## src/rtl/rr_output_arbiter_pkg.sv

```systemverilog
// rtl/rr_output_arbiter_pkg.sv - shared port indices, sizes and FSM encoding for the output arbiter
package rr_output_arbiter_pkg;

  localparam int NPORTS_DEF      = 5;
  localparam int PTR_W_DEF       = 3;
  localparam int WDOG_CYCLES_DEF = 256;

  localparam int PORT_L = 0;
  localparam int PORT_N = 1;
  localparam int PORT_E = 2;
  localparam int PORT_S = 3;
  localparam int PORT_W = 4;

  typedef enum logic {
    ST_IDLE   = 1'b0,
    ST_LOCKED = 1'b1
  } arb_state_e;

endpackage

```

## src/rtl/rr_output_arbiter_pick.sv

```systemverilog
// rtl/rr_output_arbiter_pick.sv - combinational round-robin picker (rr_pick)
// Rotates the request vector so ptr sits at bit 0, isolates the lowest set bit, rotates back.
module rr_pick #(
  parameter int NPORTS = 5,
  parameter int PTR_W  = 3
) (
  input  logic [NPORTS-1:0] req_i,
  input  logic [PTR_W-1:0]  ptr_i,
  output logic [NPORTS-1:0] onehot_o,
  output logic              any_o
);

  logic [2*NPORTS-1:0] req2;
  logic [2*NPORTS-1:0] oh2;
  logic [NPORTS-1:0]   rot;
  logic [NPORTS-1:0]   rot_oh;

  always_comb begin
    req2     = {req_i, req_i};
    rot      = req2[ptr_i +: NPORTS];
    rot_oh   = rot & (~rot + {{(NPORTS-1){1'b0}}, 1'b1});
    oh2      = {{NPORTS{1'b0}}, rot_oh} << ptr_i;
    onehot_o = oh2[NPORTS-1:0] | oh2[2*NPORTS-1:NPORTS];
    any_o    = |req_i;
  end

endmodule

```

## src/rtl/rr_output_arbiter.sv

```systemverilog
// rtl/rr_output_arbiter.sv - per-output wormhole arbiter, head-to-tail lock, round-robin between packets
// Optional stall watchdog with forced release enabled by defining ARB_WATCHDOG_EN.
module rr_output_arbiter
  import rr_output_arbiter_pkg::*;
#(
  parameter int NPORTS      = NPORTS_DEF,
  parameter int PTR_W       = PTR_W_DEF,
  parameter int WDOG_CYCLES = WDOG_CYCLES_DEF
) (
  input  logic              clk,
  input  logic              rst,
  input  logic [NPORTS-1:0] req,
  input  logic [NPORTS-1:0] tail,
  input  logic              out_ready,
  output logic [NPORTS-1:0] grant,
  output logic              fire,
  output logic              wdog_err
);

  if (WDOG_CYCLES < 2) begin : g_bad_wdog
    $error("WDOG_CYCLES must be at least 2");
  end

  arb_state_e        state_q, state_d;
  logic [NPORTS-1:0] grant_q, grant_d;
  logic [PTR_W-1:0]  ptr_q, ptr_d;
  logic [NPORTS-1:0] pick_oh;
  logic              pick_any;
  logic [PTR_W-1:0]  owner_idx;
  logic [PTR_W-1:0]  owner_next;
  logic              owner_tail;
  logic              wdog_hit;

  rr_pick #(.NPORTS(NPORTS), .PTR_W(PTR_W)) u_pick (
    .req_i    (req),
    .ptr_i    (ptr_q),
    .onehot_o (pick_oh),
    .any_o    (pick_any)
  );

  assign grant      = grant_q;
  assign fire       = (|(grant_q & req)) & out_ready;
  assign owner_tail = |(grant_q & tail);

  always_comb begin
    owner_idx = '0;
    for (int i = 0; i < NPORTS; i++) begin
      if (grant_q[i]) owner_idx = PTR_W'(i);
    end
    owner_next = (owner_idx == PTR_W'(NPORTS-1)) ? '0 : owner_idx + 1'b1;
  end

`ifdef ARB_WATCHDOG_EN
  localparam int CNT_W = $clog2(WDOG_CYCLES);

  logic [CNT_W-1:0] cnt_q, cnt_d;
  logic             err_q, err_d;

  assign wdog_hit = (state_q == ST_LOCKED) && !fire && (cnt_q == CNT_W'(WDOG_CYCLES-1));
  assign wdog_err = err_q;

  // Cleared on any transfer and whenever the lock is dropped; saturates rather than wrapping.
  always_comb begin
    cnt_d = cnt_q;
    err_d = err_q | wdog_hit;
    if (state_q != ST_LOCKED || fire || wdog_hit) begin
      cnt_d = '0;
    end else if (cnt_q != CNT_W'(WDOG_CYCLES-1)) begin
      cnt_d = cnt_q + 1'b1;
    end
  end

  always_ff @(posedge clk or posedge rst) begin
    if (rst) begin
      cnt_q <= '0;
      err_q <= 1'b0;
    end else begin
      cnt_q <= cnt_d;
      err_q <= err_d;
    end
  end
`else
  assign wdog_hit = 1'b0;
  assign wdog_err = 1'b0;
`endif

  always_comb begin
    state_d = state_q;
    grant_d = grant_q;
    ptr_d   = ptr_q;
    case (state_q)
      ST_IDLE: begin
        if (pick_any && out_ready) begin
          grant_d = pick_oh;
          state_d = ST_LOCKED;
        end
      end
      ST_LOCKED: begin
        if ((fire && owner_tail) || wdog_hit) begin
          grant_d = '0;
          state_d = ST_IDLE;
          ptr_d   = owner_next;
        end
      end
      default: begin
        grant_d = '0;
        state_d = ST_IDLE;
      end
    endcase
  end

  always_ff @(posedge clk or posedge rst) begin
    if (rst) begin
      state_q <= ST_IDLE;
      grant_q <= '0;
      ptr_q   <= '0;
    end else begin
      state_q <= state_d;
      grant_q <= grant_d;
      ptr_q   <= ptr_d;
    end
  end

endmodule

```

## config.mk

```make
export PLATFORM = asap7
export DESIGN_NAME = rr_output_arbiter
export DESIGN_NICKNAME = d
export VERILOG_FILES = /design/src/rtl/rr_output_arbiter_pkg.sv /design/src/rtl/rr_output_arbiter_pick.sv /design/src/rtl/rr_output_arbiter.sv
export SDC_FILE = /design/constraint.sdc
export NUM_CORES = 1
export LEC_CHECK = 0
export BUFFER_PORTS_ARGS = -buffer_cell BUFx3_ASAP7_75t_R
export CAP_MARGIN = 20
export CORE_MARGIN = 1.2
export CORE_UTILIZATION = 57
export CORNER = TC
export CTS_CLUSTER_DIAMETER = 15
export DETAILED_ROUTE_END_ITERATION = 12
export PLACE_DENSITY = 0.8
export SLEW_MARGIN = 10
export SYNTH_ARGS = -nofsm -noshare
export SYNTH_HDL_FRONTEND = slang
export SYNTH_SLANG_ARGS = --single-unit
```

## constraint.sdc

```tcl
# times in ps, capacitances in fF
create_clock -name clk -period 370 [get_ports clk]
set_input_delay 55.5 -clock clk [delete_from_list [all_inputs] [get_ports clk]]
set_output_delay 55.5 -clock clk [all_outputs]
set_load 1 [all_outputs]
```

==> flow_summary.json <==
{
  "outcome": "finished clean",
  "start_util_pct": 62.38,
  "drv_cap": 0,
  "fmax_mhz": 2923,
  "wl_m3_um": 159,
  "yosys-top-cells-area": "DFFASRHQNx1 (22%), NAND2x1 (7.2%), AND2x2 (6.1%), OA211x2 (5.9%), AO21x1 (5.6%)",
  "dr_wl_m4_um": 41,
  "async_flop_share_pct": 100.0,
  "sw_frac_of_total_pct": 46.00,
  "rows": 18,
  "post-cts-setup-buffers": 0,
  "synth-xor-area-share_pct": 0,
  "dr.pass1.iters": 4,
  "port_buffers": 18,
  "ir_drop_v": 0.007431,
  "synth_area_per_cell_um2": 0.1191,
  "dr.first_iter.drc_count": 37,
  "worst-path-max-fanout": 23,
  "required_ps": 402,
  "dieArea_um2": 58.54,
  "top_layer": "M5",
  "p_switching_mw": 0.1566,
  "finalNonFillerCells": 195,
  "grt_pass1_wl_um": 577,
  "wl_m2_um": 134,
  "yosys.area.top_type": "DFFASRHQNx1",
  "drc": 0,
  "ctsHoldBuffers": 0,
  "clk_transition_reported_paths_ps": 18,
  "cp.arrival_ps": 374,
  "h-tree-depth": 1,
  "grt_max_degree": 24,
  "endpoint_kind": "flip-flop",
  "synthCells": 132,
  "critical_path_buf_inv_count": 1,
  "ys.flop_type": "DFFASRHQNx1",
  "worstSetupPathType": "reg2reg",
  "ioPinCount": 20,
  "cpMostUsedCell": "OA211x2",
  "final-hold-violation-count": 0,
  "synth.distinct_cells": 31,
  "leakagePower_nw": 13.72,
  "fillCellCount": 143,
  "n_antenna_cell": 0,
  "die_w_um": 7.651,
  "ant_nets": 0,
  "synth_comb_area_leader": "compound AO/OA/AOI/OAI gates",
  "combPwrFrac_pct": 78.1,
  "cts_buffer_depth": 2,
  "via_count": 1389,
  "dpl.cell_count": 191,
  "path_delay_family": "compound AO/OA/AOI/OAI gates",
  "internal-power_mw": 0.1838,
  "routabilityCongestion": 0.5270,
  "layout.nets": 173,
  "relSlewSlack_pct": 76.42,
  "cts_tree": "done",
  "totalPowerFinal_mw": 0.3403,
  "worst_pin_slew_ps": 75.46,
  "cts_made_buffers": 3,
  "seq_area_frac_synth_pct": 21.71,
  "synth_top_area_share_pct": 21.71,
  "start_kind": "flip-flop",
  "report.final.slew_viol_count": 0,
  "synthesis.area_um2": 15.72,
  "gr-total-overflow": 0,
  "clock-sinks": 9,
  "fin_worst_skew_ps": 2.362,
  "slowest_stage": "DFFASRHQNx1",
  "crit_path_max_incr_delay_ps": 59,
  "yosys.area_share.simple_pct": 26.53,
  "routed_wl_um": 340,
  "setup_violations": 0,
  "finalCritPeriodShare_pct": 92.47,
  "yosys_warnings": 1,
  "worstPathCellList": "BUFx6f -> NAND2x1 -> OA211x2 -> OR3x1 -> AND2x2 -> OA211x2 -> AO21x1 -> OA21x2 -> AO222x2",
  "wl_per_cell_um": 1.744,
  "power.density_nw_per_um2": 18510,
  "clkPwrFrac_pct": 6.0,
  "first_global_vias": 1206,
  "timing.setup.tns_ps": 0,
  "hold_path.class": "in2async",
  "cts_root_buf": "BUFx2",
  "dpl.hpwl_um": 273.5,
  "core_um2": 25.19,
  "ys_ff_latch": 9,
  "area.growth.synth_to_final_pct": 16.98,
  "p_seq_share_pct": 15.9,
  "die_h_um": 7.651,
  "clk_latency_ps": 38,
  "synth-adder-area-share_pct": 0,
  "synth_compound_area_share_pct": 40.07,
  "fin_crit_ps": 342.1,
  "yosysMostFrequentCell": "INVx1",
  "drive_gt1_share_pct": 38.99,
  "netlist_top_cells_count": "INVx1 (17), NAND2x1 (13), AND2x2 (11)",
  "grtUsageTotal_pct": 7.342,
  "vias_per_cell": 7.123,
  "cts-resized-gates": 0,
  "rsz0062_at_grt": "no"
}
## registers in the layout, indices dropped and copies added (netlist names)
name,count
state_q,1
ptr_q,3
grant,5
## cell usage in the layout, fill, tap and decap left out, drive strengths merged, types with 4 or more instances in the layout
cell	n
INV	17
DFFASRHQN	9
AO21	10
NAND2	14
BUF	26
AO22	5
TIEHI	9
AND3	7
AND2	11
OA211	8
OA21	5
OAI21	6
OR2	4
## cells by family (layout without fill, tap and decap cells)
| group | Yosys count | in the layout |
|---|---|---|
| other | 2 | 10 |
| AOI/OAI and AO/OA | 51 | 51 |
| DFF | 9 | 9 |
| buffers and inverters | 24 | 43 |
| and+or+nand+nor | 46 | 46 |
## path summary, 6_finish.rpt
check / depth (start not counted) / to / slack [ps] / start
worst max-delay path: 9 / grant[3]$_DFFE_PP0P_ / 28 / ptr_q[0]$_DFFE_PP0P_
worst min-delay path: 2 / state_q$_DFF_PP0_ / 28 / rst
worst max register to register: 9 / grant[3]$_DFFE_PP0P_ / 28 / ptr_q[0]$_DFFE_PP0P_
worst min register to register: 2 / state_q$_DFF_PP0_ / 80 / state_q$_DFF_PP0_
max in group asynchronous: 2 / grant[4]$_DFFE_PP0P_ / 322 / rst
min in group clk: 3 / state_q$_DFF_PP0_ / 65 / out_ready
## per-stage QoR
| stage | worst slack (ps) | hold WS (ps) | cell area [µm²] | util [%] |
|---|---|---|---|---|
| after floorplan | 48.90 | 53.09 | 16.07 | - |
| after global placement | 39.18 | 72.64 | 18.09 | 71.82 |
| after detailed placement | 34.94 | 72.42 | 18.09 | 71.82 |
| after CTS | 31.86 | 27.21 | 18.39 | 72.97 |
| after global routing | 19.70 | 28.52 | 18.39 | 72.97 |
| final | 27.87 | 28.35 | 18.39 | 72.97 |
## final cells by class
class	instances	area (µm²)	area share, %
Sequential cell	9	3.412	18.56
Clock buffer	4	0.2916	1.586
Tie cell	10	0.4374	2.379
Inverter	17	0.7436	4.044
Timing Repair Buffer	22	1.983	10.79
Multi-Input combinational cell	97	10.47	56.94
Tap cell	36	1.050	5.710
## power groups by stage
stage	clock network (mW)	logic, mW	registers, mW
after floorplan	0	0.243	0.0518
after global placement	0	0.259	0.0539
after detailed placement	0	0.262	0.0544
after CTS	0.0210	0.263	0.0537
after global routing	0.0220	0.279	0.0548
final	0.0206	0.266	0.0540
## metal layers
metal,vias to the layer above,track usage (%)
M7,-,0
M6,0,0
M5,0,0.8677
M4,8,2.047
M3,129,14.22
M2,729,18.34
M1,523,-
Power figures use the tool's default switching activity.
